This run uses the ASAP7 PDK with modified .lib files. The gates' delay, capacitance and power values were changed, so the results differ from those of the original ASAP7. The other PDK files (.lef, .gds, wire RC) are unchanged.

<file path="src/rtl/madd_chk_pkg.sv">
// madd_chk_pkg
// Shared definitions for the exhaustive 2x2+2 multiply-add checker:
//   - chk_state_t : sweep controller states
//   - NVEC        : number of input vectors in a full sweep (2^VEC_W)
//   - *_W         : field widths for vectors, results and accumulators
//   - exact_madd  : golden a*b+c reference used by the error stage
package madd_chk_pkg;

    typedef enum logic [1:0] {
        IDLE  = 2'd0,
        SWEEP = 2'd1,
        DRAIN = 2'd2,
        DONE  = 2'd3
    } chk_state_t;

    localparam int NVEC  = 64;
    localparam int VEC_W = 6;
    localparam int RES_W = 4;
    localparam int CNT_W = 7;
    localparam int SUM_W = 10;

    // Largest value is 3*3+3 = 12, so four bits always hold the result.
    function automatic logic [RES_W-1:0] exact_madd(input logic [1:0] a,
                                                    input logic [1:0] b,
                                                    input logic [1:0] c);
        logic [RES_W-1:0] prod;
        prod = {2'b00, a} * {2'b00, b};
        return prod + {2'b00, c};
    endfunction

endpackage

</file>
<file path="src/rtl/madd_err_acc.sv">
// madd_err_acc
// Error stage of the checker: compares the registered approximate response
// against the exact multiply-add and accumulates statistics.
// Ports:
//   clk, rst      : clock, synchronous active-high reset
//   clear         : zero all accumulators (start of a new sweep)
//   valid         : s1_vec/s1_approx hold a sample to accumulate
//   s1_vec        : registered stimulus vector {c, b, a}
//   s1_approx     : registered approximate response
//   max_err       : largest absolute error so far
//   err_count     : number of samples whose error exceeds ET
//   sum_err       : sum of absolute errors
module madd_err_acc
    import madd_chk_pkg::*;
#(
    parameter int ET = 8
) (
    input  logic             clk,
    input  logic             rst,
    input  logic             clear,
    input  logic             valid,
    input  logic [5:0]       s1_vec,
    input  logic [3:0]       s1_approx,
    output logic [3:0]       max_err,
    output logic [6:0]       err_count,
    output logic [9:0]       sum_err
);

    // A 4-bit error can never exceed 15, so larger thresholds behave as 15.
    localparam int               ET_C = (ET > 15) ? 15 : ET;
    localparam logic [RES_W-1:0] ET_L = RES_W'(ET_C);

    logic [1:0]       field [3];
    logic [RES_W-1:0] exact;
    logic [RES_W-1:0] err;
    logic             over;

    logic [RES_W-1:0] max_err_reg;
    logic [CNT_W-1:0] err_count_reg;
    logic [SUM_W-1:0] sum_err_reg;

    // Operand fields: a = vec[1:0], b = vec[3:2], c = vec[5:4].
    for (genvar gi = 0; gi < 3; gi++) begin : g_field
        assign field[gi] = s1_vec[2*gi+1 -: 2];
    end

    always_comb begin
        exact = exact_madd(field[0], field[1], field[2]);
        err   = (s1_approx >= exact) ? (s1_approx - exact) : (exact - s1_approx);
        over  = (err > ET_L);
    end

    always_ff @(posedge clk) begin
        if (rst || clear) begin
            max_err_reg   <= '0;
            err_count_reg <= '0;
            sum_err_reg   <= '0;
        end else if (valid) begin
            if (err > max_err_reg) begin
                max_err_reg <= err;
            end
            err_count_reg <= err_count_reg + CNT_W'(over);
            sum_err_reg   <= sum_err_reg + SUM_W'(err);
        end
    end

    assign max_err   = max_err_reg;
    assign err_count = err_count_reg;
    assign sum_err   = sum_err_reg;

endmodule

</file>
<file path="config.mk">
export PLATFORM = asap7
export DESIGN_NAME = madd_err_acc
export DESIGN_NICKNAME = d
export VERILOG_FILES = /design/src/rtl/madd_chk_pkg.sv /design/src/rtl/madd_err_acc.sv
export SDC_FILE = /design/constraint.sdc
export NUM_CORES = 1
export LEC_CHECK = 0
export BC_NLDM_LIB_FILES = /design/modified/asap7sc7p5t_AO_RVT_FF_nldm_211120.lib /design/modified/asap7sc7p5t_INVBUF_RVT_FF_nldm_220122.lib /design/modified/asap7sc7p5t_OA_RVT_FF_nldm_211120.lib /design/modified/asap7sc7p5t_SIMPLE_RVT_FF_nldm_211120.lib /design/modified/asap7sc7p5t_SEQ_RVT_FF_nldm_220123.lib
export BUFFER_PORTS_ARGS = -buffer_cell BUFx2_ASAP7_75t_R
export CORE_MARGIN = 1.2
export CORE_UTILIZATION = 55
export CORNER = BC
export CTS_BUF_LIST = BUFx4_ASAP7_75t_R BUFx8_ASAP7_75t_R
export DETAILED_ROUTE_END_ITERATION = 16
export GPL_ROUTABILITY_DRIVEN = 0
export GPL_TIMING_DRIVEN = 0
export PLACE_DENSITY = 0.84
export SLEW_MARGIN = 20
export SYNTH_ARGS = -nofsm -noshare
export SYNTH_HDL_FRONTEND = slang
export SYNTH_SLANG_ARGS = --single-unit
</file>
<file path="constraint.sdc">
# times in ps, capacitances in fF
create_clock -name clk -period 800 [get_ports clk]
set_clock_uncertainty 5 [all_clocks]
set_input_delay 80 -clock clk [delete_from_list [all_inputs] [get_ports clk]]
set_output_delay 80 -clock clk [all_outputs]
set_load 5 [all_outputs]
</file>
<file path="asap7_excerpts/config.mk">
# From asap7/config.mk (excerpt)
# The design's config.mk overrides what is set with ?=.
export DONT_USE_CELLS          = *x1p*_ASAP7* *xp*_ASAP7*
export DONT_USE_CELLS          += SDF* ICG*
export IO_PLACER_H             ?= M4
export IO_PLACER_V             ?= M5
export PLACE_DENSITY ?= 0.60
export MIN_ROUTING_LAYER       ?= M2
export MIN_CLK_ROUTING_LAYER   ?= M4
export MAX_ROUTING_LAYER       ?= M7
</file>
<file path="asap7_excerpts/tech.lef">
# From asap7/lef/asap7_tech_1x_201209.lef (excerpt)
LAYER M1
  TYPE ROUTING ;
  DIRECTION VERTICAL ;
  PITCH 0.036 ;
  WIDTH 0.018 ;
END M1
LAYER M2
  TYPE ROUTING ;
  DIRECTION HORIZONTAL ;
  WIDTH 0.018 ;
  PITCH 0.045 0.036 ;
END M2
LAYER M3
  TYPE ROUTING ;
  DIRECTION VERTICAL ;
  PITCH 0.036 ;
  WIDTH 0.018 ;
END M3
LAYER M4
  TYPE ROUTING ;
  DIRECTION HORIZONTAL ;
  PITCH 0.048 ;
  WIDTH 0.024 ;
END M4
LAYER M5
  TYPE ROUTING ;
  DIRECTION VERTICAL ;
  PITCH 0.048 ;
  WIDTH 0.024 ;
END M5
LAYER M6
  TYPE ROUTING ;
  DIRECTION HORIZONTAL ;
  PITCH 0.064 ;
  WIDTH 0.032 ;
END M6
LAYER M7
  TYPE ROUTING ;
  DIRECTION VERTICAL ;
  PITCH 0.064 ;
  WIDTH 0.032 ;
  TYPE ROUTING ;
  DIRECTION VERTICAL ;
END M7
# From asap7/lef/asap7sc7p5t_28_R_1x_220121a.lef (excerpt)
SITE asap7sc7p5t
  CLASS CORE ;
  SIZE 0.054 BY 0.270 ;
END asap7sc7p5t
</file>
<file path="asap7_excerpts/setRC.tcl">
# From asap7/setRC.tcl (excerpt)
# kohm/um and fF/um, for estimates until the routed wires are extracted.
set_layer_rc -layer M2 -resistance 4.62311E-02 -capacitance 1.84542E-01
set_layer_rc -layer M3 -resistance 3.63251E-02 -capacitance 1.53955E-01
set_layer_rc -layer M4 -resistance 2.03083E-02 -capacitance 1.89434E-01
set_layer_rc -layer M5 -resistance 1.93005E-02 -capacitance 1.71593E-01
set_layer_rc -layer M6 -resistance 1.18619E-02 -capacitance 1.76146E-01
set_layer_rc -layer M7 -resistance 1.25311E-02 -capacitance 1.47030E-01
set_wire_rc -signal -resistance 3.23151E-02 -capacitance 1.73323E-01
set_wire_rc -clock -resistance 5.13971E-02 -capacitance 1.44549E-01
</file>
<file path="asap7_excerpts/modified/cells.lib">
/* modified .lib (not the original values) */
/* An excerpt, not the whole library; the values are the modified ones that the flow read. Cells:
   for some kinds of gate, the type with the most instances after synthesis of the first run. Some
   cells of the worst setup path after layout of the first run are included. Some of that path's
   arcs have their delay table, with only the index points near the path's slews and loads. Of an
   arc's conditions, only those that set its delay on the path are kept. The other tables are
   samples, cut to their first index points. Units and nominal conditions, the same in each file,
   are given once. Other cells, attributes and tables are omitted. */
/* /design/modified/asap7sc7p5t_AO_RVT_FF_nldm_211120.lib (modified) */
library (asap7sc7p5t_AO_RVT_FF_nldm_211120) {
  delay_model : table_lookup;
  capacitive_load_unit (1,ff);
  leakage_power_unit : "1pW";
  time_unit : "1ps";
  voltage_unit : "1V";
  input_threshold_pct_fall : 50;
  input_threshold_pct_rise : 50;
  nom_voltage : 0.77;
  output_threshold_pct_fall : 50;
  output_threshold_pct_rise : 50;
  slew_lower_threshold_pct_fall : 10;
  slew_lower_threshold_pct_rise : 10;
  slew_upper_threshold_pct_fall : 90;
  slew_upper_threshold_pct_rise : 90;
  lu_table_template (delay_template_7x7_x1) {
    variable_1 : input_net_transition;
    variable_2 : total_output_net_capacitance;
  }
  cell (AO21x1_ASAP7_75t_R) {
    area : 0.08748;
    leakage_power () {
      value : 107.44;
    }
    pin (Y) {
      direction : output;
      function : "(A1 * A2) + (B)";
      max_capacitance : 46.08;
    }
    pin (A1) {
      direction : input;
      capacitance : 0.564207;
    }
    pin (A2) {
      direction : input;
      capacitance : 0.577097;
    }
    pin (B) {
      direction : input;
      capacitance : 0.577361;
    }
  }
  cell (AO33x2_ASAP7_75t_R) {
    area : 0.1458;
    pin (Y) {
      direction : output;
      function : "(A1 * A2 * A3) + (B1 * B2 * B3)";
      max_capacitance : 92.16;
      timing () {
        related_pin : "A3";
        timing_sense : positive_unate;
        timing_type : combinational;
        when : "(A1 * A2 * B1 * B2 * !B3)";
        cell_fall (delay_template_7x7_x1) {
          index_1 ("5, 10");
          index_2 ("1.44, 2.88");
          values ( \
            "23.7976, 26.1659", \
            "24.7645, 27.1348" \
          );
        }
      }
    }
    pin (A1) {
      direction : input;
      capacitance : 0.496725;
    }
    pin (A2) {
      direction : input;
      capacitance : 0.438138;
    }
    pin (A3) {
      direction : input;
      capacitance : 0.468547;
    }
    pin (B1) {
      direction : input;
      capacitance : 0.527219;
    }
    pin (B2) {
      direction : input;
      capacitance : 0.474194;
    }
    pin (B3) {
      direction : input;
      capacitance : 0.493651;
    }
  }
}
/* /design/modified/asap7sc7p5t_INVBUF_RVT_FF_nldm_220122.lib (modified) */
library (asap7sc7p5t_INVBUF_RVT_FF_nldm_211120) {
  lu_table_template (delay_template_7x7_x1) {
    variable_1 : input_net_transition;
    variable_2 : total_output_net_capacitance;
  }
  power_lut_template (power_template_7x7_x1) {
    variable_1 : input_transition_time;
    variable_2 : total_output_net_capacitance;
  }
  cell (BUFx2_ASAP7_75t_R) {
    area : 0.0729;
    leakage_power () {
      value : 178.306;
    }
    pin (Y) {
      direction : output;
      function : "A";
      max_capacitance : 92.16;
    }
    pin (A) {
      direction : input;
      capacitance : 0.55396;
    }
  }
  cell (BUFx6f_ASAP7_75t_R) {
    area : 0.1458;
    pin (Y) {
      direction : output;
      function : "A";
      max_capacitance : 184.32;
      timing () {
        related_pin : "A";
        timing_sense : positive_unate;
        timing_type : combinational;
        cell_fall (delay_template_7x7_x1) {
          index_1 ("5, 10");
          index_2 ("2.88, 5.76, 11.52, 23.04");
          values ( \
            "7.69699, 8.77338, 10.5822, 13.7911", \
            "8.82097, 9.88951, 11.7117, 14.9141" \
          );
        }
      }
    }
    pin (A) {
      direction : input;
      capacitance : 1.27983;
    }
  }
  cell (INVx1_ASAP7_75t_R) {
    area : 0.04374;
    leakage_power () {
      value : 54.1429;
    }
    pin (Y) {
      direction : output;
      function : "!A";
      max_capacitance : 46.08;
      timing () {
        related_pin : "A";
        timing_sense : negative_unate;
        timing_type : combinational;
        cell_rise (delay_template_7x7_x1) {
          index_1 ("10, 20, 40, 80, 160");
          index_2 ("1.44, 2.88, 5.76, 11.52");
          values ( \
            "6.49158, 9.31527, 14.939, 26.0994", \
            "8.5504, 11.895, 17.5216, 28.6467", \
            "11.3858, 15.8661, 22.6504, 33.9517", \
            "15.3847, 21.3571, 30.4904, 44.1732", \
            "20.9459, 28.9034, 41.3657, 59.6416" \
          );
        }
      }
      internal_power () {
        related_pin : "A";
        rise_power (power_template_7x7_x1) {
          index_1 ("5, 10, 20");
          index_2 ("0.72, 1.44");
          values ( \
            "0.088985, 0.0916463", \
            "0.0856773, 0.087279", \
            "0.0868327, 0.0874585" \
          );
        }
      }
    }
    pin (A) {
      direction : input;
      capacitance : 0.923017;
    }
  }
}
/* /design/modified/asap7sc7p5t_OA_RVT_FF_nldm_211120.lib (modified) */
library (asap7sc7p5t_OA_RVT_FF_nldm_211120) {
  lu_table_template (delay_template_7x7_x1) {
    variable_1 : input_net_transition;
    variable_2 : total_output_net_capacitance;
  }
  cell (OA211x2_ASAP7_75t_R) {
    area : 0.11664;
    leakage_power () {
      value : 181.285;
    }
    pin (Y) {
      direction : output;
      function : "(A1 * B * C) + (A2 * B * C)";
      max_capacitance : 92.16;
      timing () {
        related_pin : "B";
        timing_sense : positive_unate;
        timing_type : combinational;
        when : "(A1 * A2 * C)";
        cell_fall (delay_template_7x7_x1) {
          index_1 ("5, 10");
          index_2 ("1.44, 2.88, 5.76");
          values ( \
            "16.3654, 18.2079, 21.1347", \
            "17.3789, 19.2193, 22.1528" \
          );
        }
      }
    }
    pin (A1) {
      direction : input;
      capacitance : 0.535754;
    }
    pin (A2) {
      direction : input;
      capacitance : 0.564715;
    }
    pin (B) {
      direction : input;
      capacitance : 0.432647;
    }
    pin (C) {
      direction : input;
      capacitance : 0.442788;
    }
  }
}
/* /design/modified/asap7sc7p5t_SIMPLE_RVT_FF_nldm_211120.lib (modified) */
library (asap7sc7p5t_SIMPLE_RVT_FF_nldm_250407) {
  lu_table_template (delay_template_7x7) {
    variable_1 : input_net_transition;
    variable_2 : total_output_net_capacitance;
  }
  power_lut_template (power_template_7x7) {
    variable_1 : input_transition_time;
    variable_2 : total_output_net_capacitance;
  }
  cell (AND2x2_ASAP7_75t_R) {
    area : 0.08748;
    cell_leakage_power : 235.785;
    leakage_power () {
      value : 235.785;
    }
    pin (Y) {
      direction : output;
      function : "(A * B)";
      max_capacitance : 92.16;
      timing () {
        related_pin : "B";
        timing_sense : positive_unate;
        timing_type : combinational;
        cell_rise (delay_template_7x7) {
          index_1 ("20, 40");
          index_2 ("1.44, 2.88");
          values ( \
            "14.7525, 16.7268", \
            "17.538, 19.5523" \
          );
        }
      }
    }
    pin (A) {
      direction : input;
      capacitance : 0.520285;
    }
    pin (B) {
      direction : input;
      capacitance : 0.53085;
    }
  }
  cell (MAJx2_ASAP7_75t_R) {
    area : 0.13122;
    cell_leakage_power : 238.289;
    leakage_power () {
      value : 238.289;
    }
    pin (Y) {
      direction : output;
      function : "(A * B) + (A * C) + (B * C)";
      max_capacitance : 92.16;
      timing () {
        related_pin : "C";
        timing_sense : positive_unate;
        timing_type : combinational;
        when : "(A * !B)";
        cell_rise (delay_template_7x7) {
          index_1 ("5, 10");
          index_2 ("1.44, 2.88");
          values ( \
            "15.9529, 18.36", \
            "16.9711, 19.3767" \
          );
        }
      }
    }
    pin (A) {
      direction : input;
      capacitance : 0.772304;
    }
    pin (B) {
      direction : input;
      capacitance : 1.46332;
    }
    pin (C) {
      direction : input;
      capacitance : 1.26016;
    }
  }
  cell (NAND2x1_ASAP7_75t_R) {
    area : 0.08748;
    cell_leakage_power : 92.739;
    leakage_power () {
      value : 92.739;
    }
    pin (Y) {
      direction : output;
      function : "(!A) + (!B)";
      max_capacitance : 46.08;
      timing () {
        related_pin : "A";
        timing_sense : negative_unate;
        timing_type : combinational;
        cell_rise (delay_template_7x7) {
          index_1 ("5, 10");
          index_2 ("0.72, 1.44, 2.88");
          values ( \
            "5.35091, 6.73247, 9.41802", \
            "6.48185, 7.87166, 10.5755" \
          );
        }
      }
    }
    pin (A) {
      direction : input;
      capacitance : 1.19767;
    }
    pin (B) {
      direction : input;
      capacitance : 1.19941;
    }
  }
  cell (NOR2x1_ASAP7_75t_R) {
    area : 0.08748;
    cell_leakage_power : 86.2411;
    leakage_power () {
      value : 86.2411;
    }
    pin (Y) {
      direction : output;
      function : "(!A * !B)";
      max_capacitance : 46.08;
      timing () {
        related_pin : "A";
        timing_sense : negative_unate;
        timing_type : combinational;
        cell_rise (delay_template_7x7) {
          index_1 ("5, 10, 20");
          index_2 ("0.72, 1.44");
          values ( \
            "5.21697, 6.66946", \
            "6.15405, 7.6529", \
            "7.36131, 9.14835" \
          );
        }
      }
    }
    pin (A) {
      direction : input;
      capacitance : 1.49253;
    }
    pin (B) {
      direction : input;
      capacitance : 1.51274;
    }
  }
  cell (OR3x1_ASAP7_75t_R) {
    area : 0.08748;
    cell_leakage_power : 92.4645;
    leakage_power () {
      value : 92.4645;
    }
    pin (Y) {
      direction : output;
      function : "(A) + (B) + (C)";
      max_capacitance : 46.08;
    }
    pin (A) {
      direction : input;
      capacitance : 0.673306;
    }
    pin (B) {
      direction : input;
      capacitance : 0.631583;
    }
    pin (C) {
      direction : input;
      capacitance : 0.665656;
    }
  }
  cell (OR3x2_ASAP7_75t_R) {
    area : 0.10206;
    pin (Y) {
      direction : output;
      function : "(A) + (B) + (C)";
      max_capacitance : 92.16;
      timing () {
        related_pin : "B";
        timing_sense : positive_unate;
        timing_type : combinational;
        cell_fall (delay_template_7x7) {
          index_1 ("5, 10, 20");
          index_2 ("2.88, 5.76");
          values ( \
            "18.7787, 22.0802", \
            "19.5196, 22.8249", \
            "21.0855, 24.3926" \
          );
        }
      }
    }
    pin (A) {
      direction : input;
      capacitance : 0.674208;
    }
    pin (B) {
      direction : input;
      capacitance : 0.631528;
    }
    pin (C) {
      direction : input;
      capacitance : 0.66271;
    }
  }
  cell (XNOR2x2_ASAP7_75t_R) {
    area : 0.16038;
    cell_leakage_power : 248.528;
    leakage_power () {
      value : 248.528;
    }
    pin (Y) {
      direction : output;
      function : "(A * B) + (!A * !B)";
      max_capacitance : 92.16;
      timing () {
        related_pin : "A";
        timing_sense : non_unate;
        timing_type : combinational;
        cell_rise (delay_template_7x7) {
          index_1 ("5, 10, 20");
          index_2 ("1.44, 2.88");
          values ( \
            "13.8927, 15.4118", \
            "14.6668, 16.1895", \
            "16.0216, 17.5425" \
          );
        }
      }
      internal_power () {
        related_pin : "B";
        rise_power (power_template_7x7) {
          index_1 ("5, 10");
          index_2 ("1.44, 2.88");
          values ( \
            "1.07626, 1.09324", \
            "1.06598, 1.08195" \
          );
        }
      }
    }
    pin (A) {
      direction : input;
      capacitance : 1.00648;
    }
    pin (B) {
      direction : input;
      capacitance : 0.943336;
    }
  }
}
/* /design/modified/asap7sc7p5t_SEQ_RVT_FF_nldm_220123.lib (modified) */
library (asap7sc7p5t_SEQ_RVT_FF_nldm_220123) {
  lu_table_template (delay_template_7x7) {
    variable_1 : input_net_transition;
    variable_2 : total_output_net_capacitance;
  }
  power_lut_template (passive_power_template_7x1) {
    variable_1 : input_transition_time;
  }
  cell (DFFHQNx1_ASAP7_75t_R) {
    area : 0.2916;
    leakage_power () {
      value : 201.935;
    }
    pin (QN) {
      direction : output;
      function : "IQN";
      max_capacitance : 46.08;
      timing () {
        related_pin : "CLK";
        timing_sense : non_unate;
        timing_type : rising_edge;
        cell_rise (delay_template_7x7) {
          index_1 ("5, 10, 20");
          index_2 ("0.72, 1.44, 2.88");
          values ( \
            "20.2529, 22.2517, 25.5197", \
            "21.1967, 23.1716, 26.4433", \
            "22.735, 24.735, 28.0024" \
          );
        }
      }
    }
    pin (CLK) {
      direction : input;
      capacitance : 0.615972;
      internal_power () {
        when : "(!D * !QN)";
        fall_power (passive_power_template_7x1) {
          index_1 ("5, 10, 20");
          values ( \
            "0.489058, 0.485111, 0.481597" \
          );
        }
      }
    }
    pin (D) {
      direction : input;
      capacitance : 0.733193;
    }
    ff (IQN,IQNN) {
      clocked_on : "CLK";
      next_state : "!D";
    }
  }
}
</file>
The following results are with the modified .lib, not the original.
# Word level (Yosys, flattened, before mapping)
# Index checks and enable logic that the tools add are counted.
# Widths: inputs -> output; s select.
[word_totals]
regBits = 21
input_bits = 14
out_inout_bits = 21
word_cells = 15
[classes]
add_sub_neg = 5
multipliers = 1
order_cmp = 3
n_mux = 1
reduce_logical = 2
[ops]
columns = ["cell", "n"]
rows = [
  ["$add 10x4->10", 1],
  ["$sub 4x4->4", 2],
  ["$add 7x1->7", 1],
  ["$add 4x2->4", 1],
  ["$ge 4x4->1", 1],
  ["$gt 4x4->1", 1],
  ["$gt 4x4->1 const B", 1],
  ["$mul 2x2->4", 1],
  ["$mux 4", 1],
  ["$reduce_and 2->1", 1],
  ["$logic_or 1x1->1", 1],
]

# Longest topological paths before layout
# Gate-level depths: netlist of the first run.
[logic_depth]
word_depth = 6
ltp_mapped = 22
depth_no_buf = 18

# Least setup slack after synthesis of the first run
# No wires, ideal clock.
[synth_timing]
path_type = "input port to flip-flop"
from = "in s1_vec[1]"
to = "reg sum_err_reg[4] (netlist: sum_err[4])"
setup_time_ps = 4.1
arrival_ps = 406.7
t_required_ps = 790.9
path_slack_ps = 384.1
cell_stages = 22
path_buffers = 4
path_cell_list = "BUFx8 INVx1 AO21x1 AO33x2 OA21x2 OR2x2 BUFx2 INVx1 FAx1 INVx1 AND2x2 OAI21x1 OA211x2 OR3x2 AO22x2 BUFx6f FAx1 MAJx2 MAJx2 BUFx2 OAI21x1 OA211x2"
[synth_between]
elab_chain_len = 5
word_cells_on_any_way = 7
classes_between = "add/sub: 4; mul: 1; order compare: 1; mux: 1"
[synth_lines]
columns = ["item", "line", "text"]
rows = [
  ["start, declared", "madd_err_acc.sv:22", "input logic [5:0] s1_vec,"],
  ["$mul 2x2->4 (*)", "madd_chk_pkg.sv:27", "prod = {2'b00, a} * {2'b00, b};"],
  ["$add 4x2->4 (*)", "madd_chk_pkg.sv:28", "return prod + {2'b00, c};"],
  ["$sub 4x4->4 or $ge 4x4->1 (tied branches)", "madd_err_acc.sv:49", "err = (s1_approx >= exact) ? (s1_approx - exact) : (exact - s1_approx);"],
  ["$mux 4 (*)", "madd_err_acc.sv:49", ""],
  ["net err[1]", "madd_err_acc.sv:35", "logic [RES_W-1:0] err;"],
  ["$add 10x4->10 (*)", "madd_err_acc.sv:63", "sum_err_reg <= sum_err_reg + SUM_W'(err);"],
  ["end signal, assigned", "madd_err_acc.sv:63", ""],
  ["end, declared", "madd_err_acc.sv:40", "logic [SUM_W-1:0] sum_err_reg;"],
]
# Mark *: on every way through the listed nets, which the timed path passes. The rest lies on a longest branch.
# A chain may end at the register's enable or synchronous reset.

# Worst setup path in the final report of the first run
[layout_timing]
from = "in s1_vec[2]"
to = "reg sum_err_reg[4] (netlist: sum_err[4])"
# The elaborated chain is that of the path after synthesis.

# The excerpt's cells in the synthesized netlist of the first run
[synth_cell_usage]
columns = ["cell_type", "n", "total_area_um2"]
rows = [
  ["INVx1", 35, 1.531],
  ["DFFHQNx1", 21, 6.124],
  ["AND2x2", 17, 1.487],
  ["OA211x2", 13, 1.516],
  ["AO21x1", 11, 0.962],
  ["XNOR2x2", 10, 1.604],
  ["MAJx2", 10, 1.312],
  ["NOR2x1", 8, 0.700],
  ["OR3x1", 8, 0.700],
  ["NAND2x1", 6, 0.525],
  ["BUFx2", 5, 0.364],
  ["BUFx6f", 2, 0.292],
  ["AO33x2", 1, 0.146],
  ["OR3x2", 1, 0.102],
  ["types not in the excerpt (21)", 63, 7.684],
  ["all cells", 211, 25.048],
]

# Worst setup path after layout of the first run, arc by arc
# Loads are pin plus wire capacitance. Wire resistance can move a delay away from a plain table lookup.
[layout_launch]
path_type = "input port to flip-flop"
port_arrival_ps = 80.0
[layout_arcs]
columns = ["cell_type", "arc", "edges", "input_wire_delay_ps", "in_slew_ps", "fanout", "output_load_fF", "cell_delay_ps", "t_out_ps"]
rows = [
  ["BUFx2", "A -> Y", "rise -> rise", 0.0, 0.1, 7, 5.58, 11.2, 91.3],
  ["INVx1", "A -> Y", "rise -> fall", 0.5, 13.6, 5, 3.22, 9.7, 101.5],
  ["AO21x1", "B -> Y", "fall -> fall", 0.1, 14.2, 1, 0.60, 12.9, 114.5],
  ["AO33x2", "A3 -> Y", "fall -> fall", 0.0, 5.1, 2, 2.81, 26.0, 140.5],
  ["OA21x2", "A1 -> Y", "fall -> fall", 0.3, 11.6, 2, 1.69, 12.0, 152.8],
  ["OR2x2", "B -> Y", "fall -> fall", 0.1, 5.6, 1, 0.58, 10.5, 163.4],
  ["BUFx2", "A -> Y", "fall -> fall", 0.0, 4.1, 3, 4.77, 11.5, 174.9],
  ["INVx1", "A -> Y", "fall -> rise", 0.4, 10.7, 1, 2.69, 9.0, 184.4],
  ["FAx1", "B -> CON", "rise -> fall", 0.2, 14.0, 7, 5.50, 31.6, 216.1],
  ["INVx1", "A -> Y", "fall -> rise", 0.4, 56.1, 5, 4.23, 21.5, 238.0],
  ["AND2x2", "B -> Y", "rise -> rise", 0.4, 29.0, 1, 1.46, 16.0, 254.4],
  ["OAI21x1", "B -> Y", "rise -> fall", 0.1, 7.1, 1, 0.57, 4.2, 258.7],
  ["OA211x2", "B -> Y", "fall -> fall", 0.0, 5.3, 2, 2.45, 17.6, 276.4],
  ["OR3x2", "B -> Y", "fall -> fall", 0.3, 9.0, 3, 2.89, 19.2, 295.9],
  ["AO22x2", "A2 -> Y", "fall -> fall", 0.1, 9.9, 1, 1.32, 15.2, 311.3],
  ["BUFx6f", "A -> Y", "fall -> fall", 0.1, 6.3, 4, 6.71, 9.0, 320.3],
  ["FAx1", "B -> CON", "fall -> rise", 0.7, 6.9, 2, 2.68, 23.9, 344.9],
  ["MAJx2", "B -> Y", "rise -> rise", 0.2, 42.5, 1, 1.32, 25.1, 370.3],
  ["MAJx2", "C -> Y", "rise -> rise", 0.1, 8.6, 3, 2.66, 18.6, 389.0],
  ["BUFx2", "A -> Y", "rise -> rise", 0.3, 12.0, 10, 9.65, 17.1, 406.4],
  ["OAI21x1", "A2 -> Y", "rise -> fall", 0.8, 22.0, 1, 0.56, 5.2, 412.3],
  ["OA211x2", "B -> Y", "fall -> fall", 0.0, 6.3, 1, 0.82, 15.8, 428.2],
]
[layout_path_end]
arrival_ps = 428.3
t_required_ps = 818.0
path_slack_ps = 389.7

The following results are with the modified .lib, not the original.
==> results.py, run 1 <==
metrics = {
    "power": {
        "p_clk_frac": 0.218,
        "powerDensity_nw_per_um2": 3510,
        "switching_share": 0.430,
        "seqPwrFrac": 0.287,
        "p_int_mw": 0.0579,
        "p_sw_mw": 0.0438,
        "ir_drop_v": 0.000757,
        "leakage_nw": 33.6,
        "comb_power_share": 0.496,
    },
    "grt": {
        "grt.total_usage": 0.0622,
        "use_m3": 0.124,
        "grt_pass1_vias": 1641,
        "grt_overflow_total": 0,
        "grt_pass1_wl_um": 703,
        "grt_max_degree": 12,
        "busiest_layer": "M2",
        "grt_use_m2": 0.136,
        "gr-usage-m4": 0.0133,
    },
    "critical_path": {
        "critPathSlowestCell": "FAx1",
        "start_kind": "input port",
        "criticalPathCategory": "input port to register",
        "r2r_setup_slack_ps": 637,
        "cp-end-kind": "register",
        "cpPeakStageDelay_ps": 32,
        "path_cells": "BUFx2, INVx1, AO21x1, AO33x2, OA21x2, OR2x2, BUFx2, INVx1, FAx1, INVx1, AND2x2, OAI21x1, OA211x2, OR3x2, AO22x2, BUFx6f, FAx1, MAJx2, MAJx2, BUFx2, OAI21x1, OA211x2",
        "crit_end": "sum_err[4]",
        "worstRegToRegCells": 8,
        "regToRegEndpoint": "sum_err[4]",
        "crit_start": "s1_vec[2]",
        "worstReg2RegStart": "sum_err[0]",
        "crit_fanout": 10,
        "required_ps": 818,
        "arrival_ps": 428,
    },
    "clock_tree": {
        "postCtsHoldBufs": 0,
        "clkSlewWorstSetupHoldPaths_ps": 12,
        "cts_tree": "done",
        "cts_buffer_depth": 2,
        "root_buffer": "BUFx4",
        "cts_resized": 0,
        "cts_made_buffers": 3,
        "clkLatencyLatePin_ps": 26,
        "post-cts-setup-buffers": 0,
        "cts_sinks": 21,
        "htree_levels": 1,
    },
    "detailed_routing": {
        "wl_m2_um": 178,
        "wl_m4_um": 25,
        "wl_um": 424,
        "dr.first_iter.drc_count": 7,
        "ant_nets": 0,
        "wire_per_inst_um": 1.45,
        "vias": 1856,
        "m3_length_um": 205,
        "route.detailed.drc": 0,
        "first_pass_iters": 3,
        "vias_per_cell": 6.36,
    },
    "cells_and_area": {
        "utilization": 0.668,
        "antenna-diode-count": 0,
        "layout.nets": 263,
        "largest_register_ffs": 10,
        "drive_above_1_share": 0.484,
        "fin_area_sq_um": 29.0,
        "final_cell_count_no_fill": 292,
        "area_growth_pct": 15.7,
    },
    "timing": {
        "fin_crit_sh": 0.513,
        "maxClockFrequency_ghz": 2.44,
        "timing.final.ws_setup_ps": 390,
        "fin_tns_setup_ps": 0,
        "fin_crit_ps": 410,
        "relSlewSlack": 0.773,
        "rsz0062_at_grt": "false",
        "tightest_slew_ps": 72.8,
        "setup_violations": 0,
        "maxSlewViolCount": 0,
        "hold_viol_final": 0,
    },
    "yosys": {
        "post_synth.cell_area_avg_sq_um": 0.119,
        "yosys.area.top_type_share": 0.244,
        "ys_seq_area_frac": 0.244,
        "syn_inst": 211,
        "synthesis.nets": 229,
        "yosysUniqueCellTypes": 35,
        "ys_warn_count": 1,
        "ys_ff_latch": 21,
        "syn-cell-area_sq_um": 25.0,
        "synth_top_area_cell": "DFFHQNx1",
        "synth_area_leaders": "DFFHQNx1 24%, XNOR2x2 6.4%, INVx1 6.1%, OA211x2 6.1%, AND2x2 5.9%",
    },
    "outcome": {
        "status": "finished clean",
    },
    "job": {
        "cap_violations": 0,
    },
    "die": {
        "start_util": 0.577,
        "die_w_um": 9.15,
        "rows": 24,
        "io_pins": 35,
        "core_region_area_sq_um": 43.4,
        "dieArea_sq_um": 83.7,
        "fp.dieH_um": 9.15,
    },
    "placement": {
        "dp_hpwl_um": 341,
        "dp_cells": 288,
        "placedInstanceArea_sq_um": 28.6,
        "dp_slack_ps": 364,
        "port_buffers": 29,
    },
    "min_path": {
        "whs_path_depth": 2,
        "hp-class": "register to register",
    },
}
==> cell usage after synthesis, drive strengths merged <==
cell type  instances
DFFHQN            21
AOI211             1
AO22               1
AND4               3
OA211             13
AO33               1
AOI21              2
AND5               2
OA31               1
MAJ               10
AND3              10
OAI21              9
OR4                3
OA21              10
NOR2               8
FA                 4
NAND2              6
OR3               10
XNOR2             10
XOR2               2
BUF               11
OR2                5
NOR3               2
INV               35
NAND3              3
AO21              11
AND2              17
==> power groups by stage <==
stage               logic (mW)  registers, mW  clock network, mW
floorplan               0.0443         0.0299                  0
global placement        0.0498         0.0300                  0
detailed placement      0.0504         0.0300                  0
CTS                     0.0505         0.0291             0.0225
global route            0.0526         0.0292             0.0237
finish                  0.0504         0.0291             0.0221
==> critical path: cells and delay by family <==
kind,cells,cell delay [ps]
compound gates,8,109
fa+ha+maj,4,99
buf+inv,7,89
simple gates,3,46
==> metrics by stage <==
| step | hold WS [ps] | total power, mW |
|---|---|---|
| finish | 26.0 | 0.102 |
| global route | 26.6 | 0.106 |
| CTS | 25.6 | 0.102 |
| detailed placement | 25.3 | 0.0804 |
| global placement | 25.1 | 0.0798 |
| floorplan | 24.3 | 0.0742 |
==> logic make-up (layout without fill, tap and decap cells) <==
logic type,Yosys count,count (layout),synth area share
AO/OA/AOI/OAI,49,49,0.218
XOR/XNOR,12,12,0.0768
adder cells (fa/ha/maj),14,14,0.0850
buffers and inverters,46,79,0.106
flip-flops,21,21,0.244
AND/OR/NAND/NOR,69,69,0.269
==> cell type report <==
class | count | area, sq um
Multi-Input combinational cell | 144 | 16.3
Tap cell | 48 | 1.40
Inverter | 35 | 1.53
Timing Repair Buffer | 29 | 2.11
Fill cell | 248 | 14.4
Sequential cell | 21 | 6.12
Buffer | 11 | 1.12
Clock buffer | 4 | 0.408
==> layer usage <==
metal | vias to the layer above | share of wire
M1 | 765 | -
M2 | 1001 | 0.42
M3 | 73 | 0.48
M4 | 17 | 0.059
M5 | 0 | 0.033
M6 | 0 | 0
M7 | - | 0
==> how the worst min path moves through the flow <==
stage	from	end	slack [ps]
final	sum_err[9]	sum_err[9]	26
after global routing	sum_err[9]	sum_err[9]	27
after CTS	sum_err[9]	sum_err[9]	26
after detailed placement	sum_err[9]	sum_err[9]	25
after global placement	sum_err[9]	sum_err[9]	25
after floorplan	sum_err[9]	sum_err[9]	24
==> cell usage in the layout (no fill, tap or decap), drive strengths merged, types with 2 or more instances in the layout <==
| cell | netlist | final |
|---|---|---|
| OR3 | 10 | 10 |
| XNOR2 | 10 | 10 |
| OA211 | 13 | 13 |
| NOR2 | 8 | 8 |
| NOR3 | 2 | 2 |
| OR4 | 3 | 3 |
| AND2 | 17 | 17 |
| AND3 | 10 | 10 |
| DFFHQN | 21 | 21 |
| MAJ | 10 | 10 |
| OA21 | 10 | 10 |
| NAND2 | 6 | 6 |
| BUF | 11 | 44 |
| XOR2 | 2 | 2 |
| OR2 | 5 | 5 |
| AOI21 | 2 | 2 |
| AO21 | 11 | 11 |
| AND5 | 2 | 2 |
| OAI21 | 9 | 9 |
| AND4 | 3 | 3 |
| INV | 35 | 35 |
| FA | 4 | 4 |
| NAND3 | 3 | 3 |
Note: power is estimated with default switching activity, not from simulation.
==> run 2: changes to the inputs <==
Settings changed: CORE_UTILIZATION 55 to 52, PLACE_DENSITY 0.84 to 0.83.
Clock period 800 ps to 350 ps, I/O delays scaled along.
The following results are with the modified .lib, not the original.
==> run 2 against run 1 <==
Net effect:
- clock power up 130%
- sequential share of layout area fell by 0.19 points
- register-to-register slack lost 440 ps
- largest cell class unchanged
- final cell count is 1.0% higher
- combinational power up 130%
- setup slack worse by 370 ps
- critical path depth is the same
- critical endpoint unchanged
- global-route usage is 0.35 points lower
- die area increased by 4.2%
- sequential cell count unchanged
- non-clock buffer count increased by 1
- core utilization is 3.6 points lower
==> results.py, run 2 (same netlist as run 1, synthesis figures left out) <==
metrics = {
    "timing": {
        "hold_viol_final": 0,
        "fin_tns_setup_ps": 0,
        "rsz0062_at_grt": "false",
        "setup_violations": 0,
        "fin_crit_ps": 326,
        "maxSlewViolCount": 0,
        "relSlewSlack": 0.825,
        "maxClockFrequency_ghz": 3.07,
        "fin_crit_sh": 0.932,
        "tightest_slew_ps": 56.0,
    },
    "clock_tree": {
        "postCtsHoldBufs": 0,
        "cts_buffer_depth": 2,
        "cts_tree": "done",
        "clkSlewWorstSetupHoldPaths_ps": 12,
        "cts_sinks": 21,
        "root_buffer": "BUFx4",
        "clkLatencyLatePin_ps": 26,
        "htree_levels": 1,
        "cts_made_buffers": 3,
    },
    "critical_path": {
        "crit_fanout": 10,
        "critPathSlowestCell": "AO33x2",
        "criticalPathCategory": "input port to register",
        "path_cells": "BUFx2, INVx1, AO21x1, AO33x2, OA21x2, OR2x2, BUFx3, INVx2, FAx1, INVx1, AND2x2, OAI21x1, OA211x2, OR3x2, AO22x2, BUFx6f, FAx1, MAJx2, MAJx2, BUFx6f, OAI21x1, OA211x2",
        "crit_start": "s1_vec[2]",
        "critical_path_buf_inv_count": 7,
        "required_ps": 368,
        "start_kind": "input port",
        "worstReg2RegStart": "sum_err[0]",
        "cp_top_family": "compound AO/OA/AOI/OAI gates",
        "cpPeakStageDelay_ps": 26,
        "arrival_ps": 344,
        "cp-end-kind": "register",
    },
    "grt": {
        "grt.total_usage": 0.0588,
        "grt_pass1_wl_um": 698,
        "grt_max_degree": 12,
        "grt_pass1_vias": 1673,
        "grt_overflow_total": 0,
    },
    "cells_and_area": {
        "area_growth_pct": 16.7,
        "drive_above_1_share": 0.494,
        "mostFrequentLayoutCells": "33 x INVx1, 32 x BUFx2, 21 x DFFHQNx1, 17 x AND2x2, 13 x OA211x2",
        "ff_latch_area_sq_um": 6.12,
        "multiInputGateArea_sq_um": 16.3,
        "largest_register_ffs": 10,
        "layout.nets": 264,
        "utilization": 0.631,
        "antenna-diode-count": 0,
        "num-fill-cells": 254,
        "final_cell_count_no_fill": 295,
        "final_common_cell": "INVx1",
    },
    "job": {
        "cap_violations": 0,
    },
    "die": {
        "core_region_area_sq_um": 46.3,
        "io_pins": 35,
        "dieArea_sq_um": 87.2,
        "die_w_um": 9.34,
        "fp.dieH_um": 9.34,
        "start_util": 0.541,
        "rows": 25,
    },
    "detailed_routing": {
        "wl_um": 413,
        "wire_per_inst_um": 1.40,
        "dr.first_iter.drc_count": 22,
        "route.detailed.drc": 0,
        "vias": 1838,
        "vias_per_cell": 6.23,
        "ant_nets": 0,
        "first_pass_iters": 3,
    },
    "power": {
        "finalPower_mw": 0.234,
        "powerDensity_nw_per_um2": 8000,
        "ir_drop_v": 0.00239,
        "leakage_nw": 34.3,
    },
    "placement": {
        "dp_cells": 290,
        "dp_hpwl_um": 343,
        "port_buffers": 29,
    },
    "min_path": {
        "hold_start": "sum_err[9]",
        "hp-class": "register to register",
    },
    "outcome": {
        "status": "finished clean",
    },
}
==> run 2: metal layers <==
metal	track usage	routed length (um)
M7	0	0
M6	0	0
M5	0.0175	12
M4	0.0121	29
M3	0.118	201
M2	0.136	170
==> run 2: path summary, 6_finish.rpt <==
check / end / slack (ps) / cells after the start
worst min register to register: sum_err[9] / 26 / 2
worst max register to register: sum_err[4] / 193 / 8
worst max-delay path: sum_err[4] / 24 / 22
worst min-delay path: sum_err[9] / 26 / 2
==> run 2: per-stage QoR <==
step | area [sq um] | worst slack, ps | hold slack, ps
after floorplan | 25.2 | 0.258 | 24.3
after global placement | 28.7 | -20.5 | 25.0
after detailed placement | 28.7 | -23.6 | 25.5
after CTS | 29.1 | 3.51 | 25.7
after global routing | 29.2 | 16.3 | 26.3
final | 29.2 | 23.9 | 25.8
==> run 2: power breakdown <==
part | switching (mW) | internal [mW] | leakage [nW] | total, mW
clock network | 0.0309 | 0.0198 | 0.624 | 0.0508
registers | 0.00249 | 0.0641 | 4.63 | 0.0666
logic | 0.0670 | 0.0496 | 29.0 | 0.117
==> run 2: worst min-delay path, stage by stage, from the launching register on <==
cell and delay (ps):
DFFHQNx1 25, OAI21x1 4, AND3x1 9
==> run 2: final cells by class <==
type,instances,area share
multi-input combinational,144,0.557
sequential,21,0.209
timing repair buffer,30,0.0753
inverter,35,0.0534
tap,50,0.0499
buffer,11,0.0414
clock buffer,4,0.0140
==> run 2: what timing repair did <==
action,in CTS,in global routing
setup buffers,0,1
gates resized for setup,0,0
setup endpoints to repair,0,5
==> run 3: changes to the inputs <==
Settings changed: CORE_UTILIZATION 52 to 55, CTS_BUF_LIST BUFx4_ASAP7_75t_R BUFx8_ASAP7_75t_R to BUFx8_ASAP7_75t_R BUFx16f_ASAP7_75t_R, PLACE_DENSITY 0.83 to 0.84.
Clock period 350 ps to 370 ps, I/O delays scaled along.
The following results are with the modified .lib, not the original.
==> run 3 against run 2 <==
Net effect:
- sequential share of layout area decreased by 0.083 points
- via count increased by 2.5%
- clock power increased by 31%
- largest cell class unchanged
- hold slack improved by 0.29 ps
- design area increased by 0.40%
- largest power group unchanged
- sequential cell count unchanged
- sequential power decreased by 4.7%
- count of clock-buffer cells in the layout unchanged
==> results.py, run 3 (same netlist as run 1, synthesis figures left out) <==
metrics = {
    "outcome": {
        "status": "finished clean",
    },
    "timing": {
        "maxClockFrequency_ghz": 2.89,
        "fin_crit_sh": 0.934,
        "hold_viol_final": 0,
        "setup_violations": 0,
        "relSlewSlack": 0.824,
        "maxSlewViolCount": 0,
        "rsz0062_at_grt": "false",
        "fin_crit_ps": 346,
        "tightest_slew_ps": 56.5,
    },
    "detailed_routing": {
        "ant_nets": 0,
        "m3_length_um": 207,
        "route.detailed.drc": 0,
        "dr.first_iter.drc_count": 12,
        "vias": 1884,
        "wl_m2_um": 172,
        "wl_m4_um": 33,
        "vias_per_cell": 6.43,
        "wl_um": 429,
        "first_pass_iters": 4,
        "wire_per_inst_um": 1.46,
    },
    "cells_and_area": {
        "multiInputGateArea_sq_um": 16.3,
        "fin_area_sq_um": 29.3,
        "largest_register_ffs": 10,
        "antenna-diode-count": 0,
        "layout.nets": 264,
        "mostFrequentLayoutCells": "35 x INVx1, 34 x BUFx2, 21 x DFFHQNx1, 17 x AND2x2, 13 x OA211x2",
        "area_growth_pct": 17.2,
        "ff_latch_area_sq_um": 6.12,
        "num-fill-cells": 228,
        "drive_above_1_share": 0.486,
        "final_common_cell": "INVx1",
    },
    "die": {
        "io_pins": 35,
        "dieArea_sq_um": 83.7,
        "start_util": 0.577,
        "fp.dieH_um": 9.15,
        "core_region_area_sq_um": 43.4,
        "die_w_um": 9.15,
        "rows": 24,
    },
    "critical_path": {
        "start_kind": "input port",
        "cpPeakStageDelay_ps": 26,
        "path_cells": "BUFx2, INVx1, AO21x1, AO33x2, OA21x2, OR2x2, BUFx2, INVx1, FAx1, INVx1, AND2x2, OAI21x1, OA211x2, OR3x2, AO22x2, BUFx6f, FAx1, MAJx2, MAJx2, BUFx2, OAI21x1, OA211x2",
        "required_ps": 384,
        "worstRegToRegCells": 8,
        "criticalPathCategory": "input port to register",
        "crit_fanout": 10,
        "arrival_ps": 360,
        "cp-end-kind": "register",
        "critPathSlowestCell": "AO33x2",
    },
    "power": {
        "leakage_nw": 34.4,
        "powerDensity_nw_per_um2": 8140,
        "finalPower_mw": 0.239,
        "ir_drop_v": 0.00158,
    },
    "min_path": {
        "whs_path_depth": 2,
        "hp-class": "register to register",
    },
    "clock_tree": {
        "post-cts-setup-buffers": 0,
        "clkLatencyLatePin_ps": 22,
        "root_buffer": "BUFx8",
        "clkSlewWorstSetupHoldPaths_ps": 9,
        "htree_levels": 1,
        "postCtsHoldBufs": 0,
        "cts_made_buffers": 3,
        "cts_buffer_depth": 2,
        "cts_tree": "done",
        "cts_sinks": 21,
        "cts_resized": 0,
    },
    "grt": {
        "grt_pass1_wl_um": 729,
        "grt.total_usage": 0.0636,
        "grt_max_degree": 12,
        "grt_pass1_vias": 1696,
        "grt_overflow_total": 0,
    },
    "placement": {
        "dp_hpwl_um": 345,
        "placedInstanceArea_sq_um": 28.6,
        "port_buffers": 29,
    },
    "job": {
        "cap_violations": 0,
    },
}
## run 3: cell count changes in the layout (fill, tap and decap cells not counted)
cell	before	now
INVx1	33	35
BUFx8	1	5
BUFx3	4	3
BUFx2	32	34
INVx2	2	0
BUFx4	4	0
BUFx6f	3	2
## run 3: layout make-up
type	count	share of cell area
Buffer	11	0.0383
Clock buffer	4	0.0238
Inverter	35	0.0522
Multi-Input combinational cell	144	0.554
Sequential cell	21	0.209
Tap cell	48	0.0477
Timing Repair Buffer	30	0.0750
## run 3: per-layer routing
metal	GRT usage	part of all wire
M6	0	0
M5	0.0247	0.035
M2	0.144	0.40
M4	0.0143	0.077
M3	0.124	0.48
M7	0	0
## run 3: path summary, 6_finish.rpt
path                                  from          to  slack (ps)
worst max-delay path             s1_vec[2]  sum_err[4]          24
worst min-delay path            sum_err[9]  sum_err[9]          26
worst max register to register  sum_err[0]  sum_err[5]         203
worst min register to register  sum_err[9]  sum_err[9]          26
## run 3: critical path: cells and delay by family
kind                       cells  cell delay [ps]
and+or+nand+nor                3               45
AOI/OAI and AO/OA              8              109
buffers and inverters          7               81
adders and majority gates      4               83
## run 3: report_power, final
group / switching [mW] / internal, mW / leakage [nW]
sequential: 0.00244 / 0.0610 / 4.63
combinational: 0.0628 / 0.0461 / 28.5
clock: 0.0312 / 0.0354 / 1.25
## run 3: per-stage QoR
step,setup WS [ps],hold slack (ps),utilization,TNS (ps),cells
floorplan,0.741,24.3,-,0,211
global placement,-18.4,25.1,0.658,-98.8,288
detailed placement,-19.7,25.4,0.658,-110,288
CTS,3.81,25.6,0.674,0,292
global route,15.0,27.6,0.676,0,293
finish,24.3,26.1,0.676,0,293
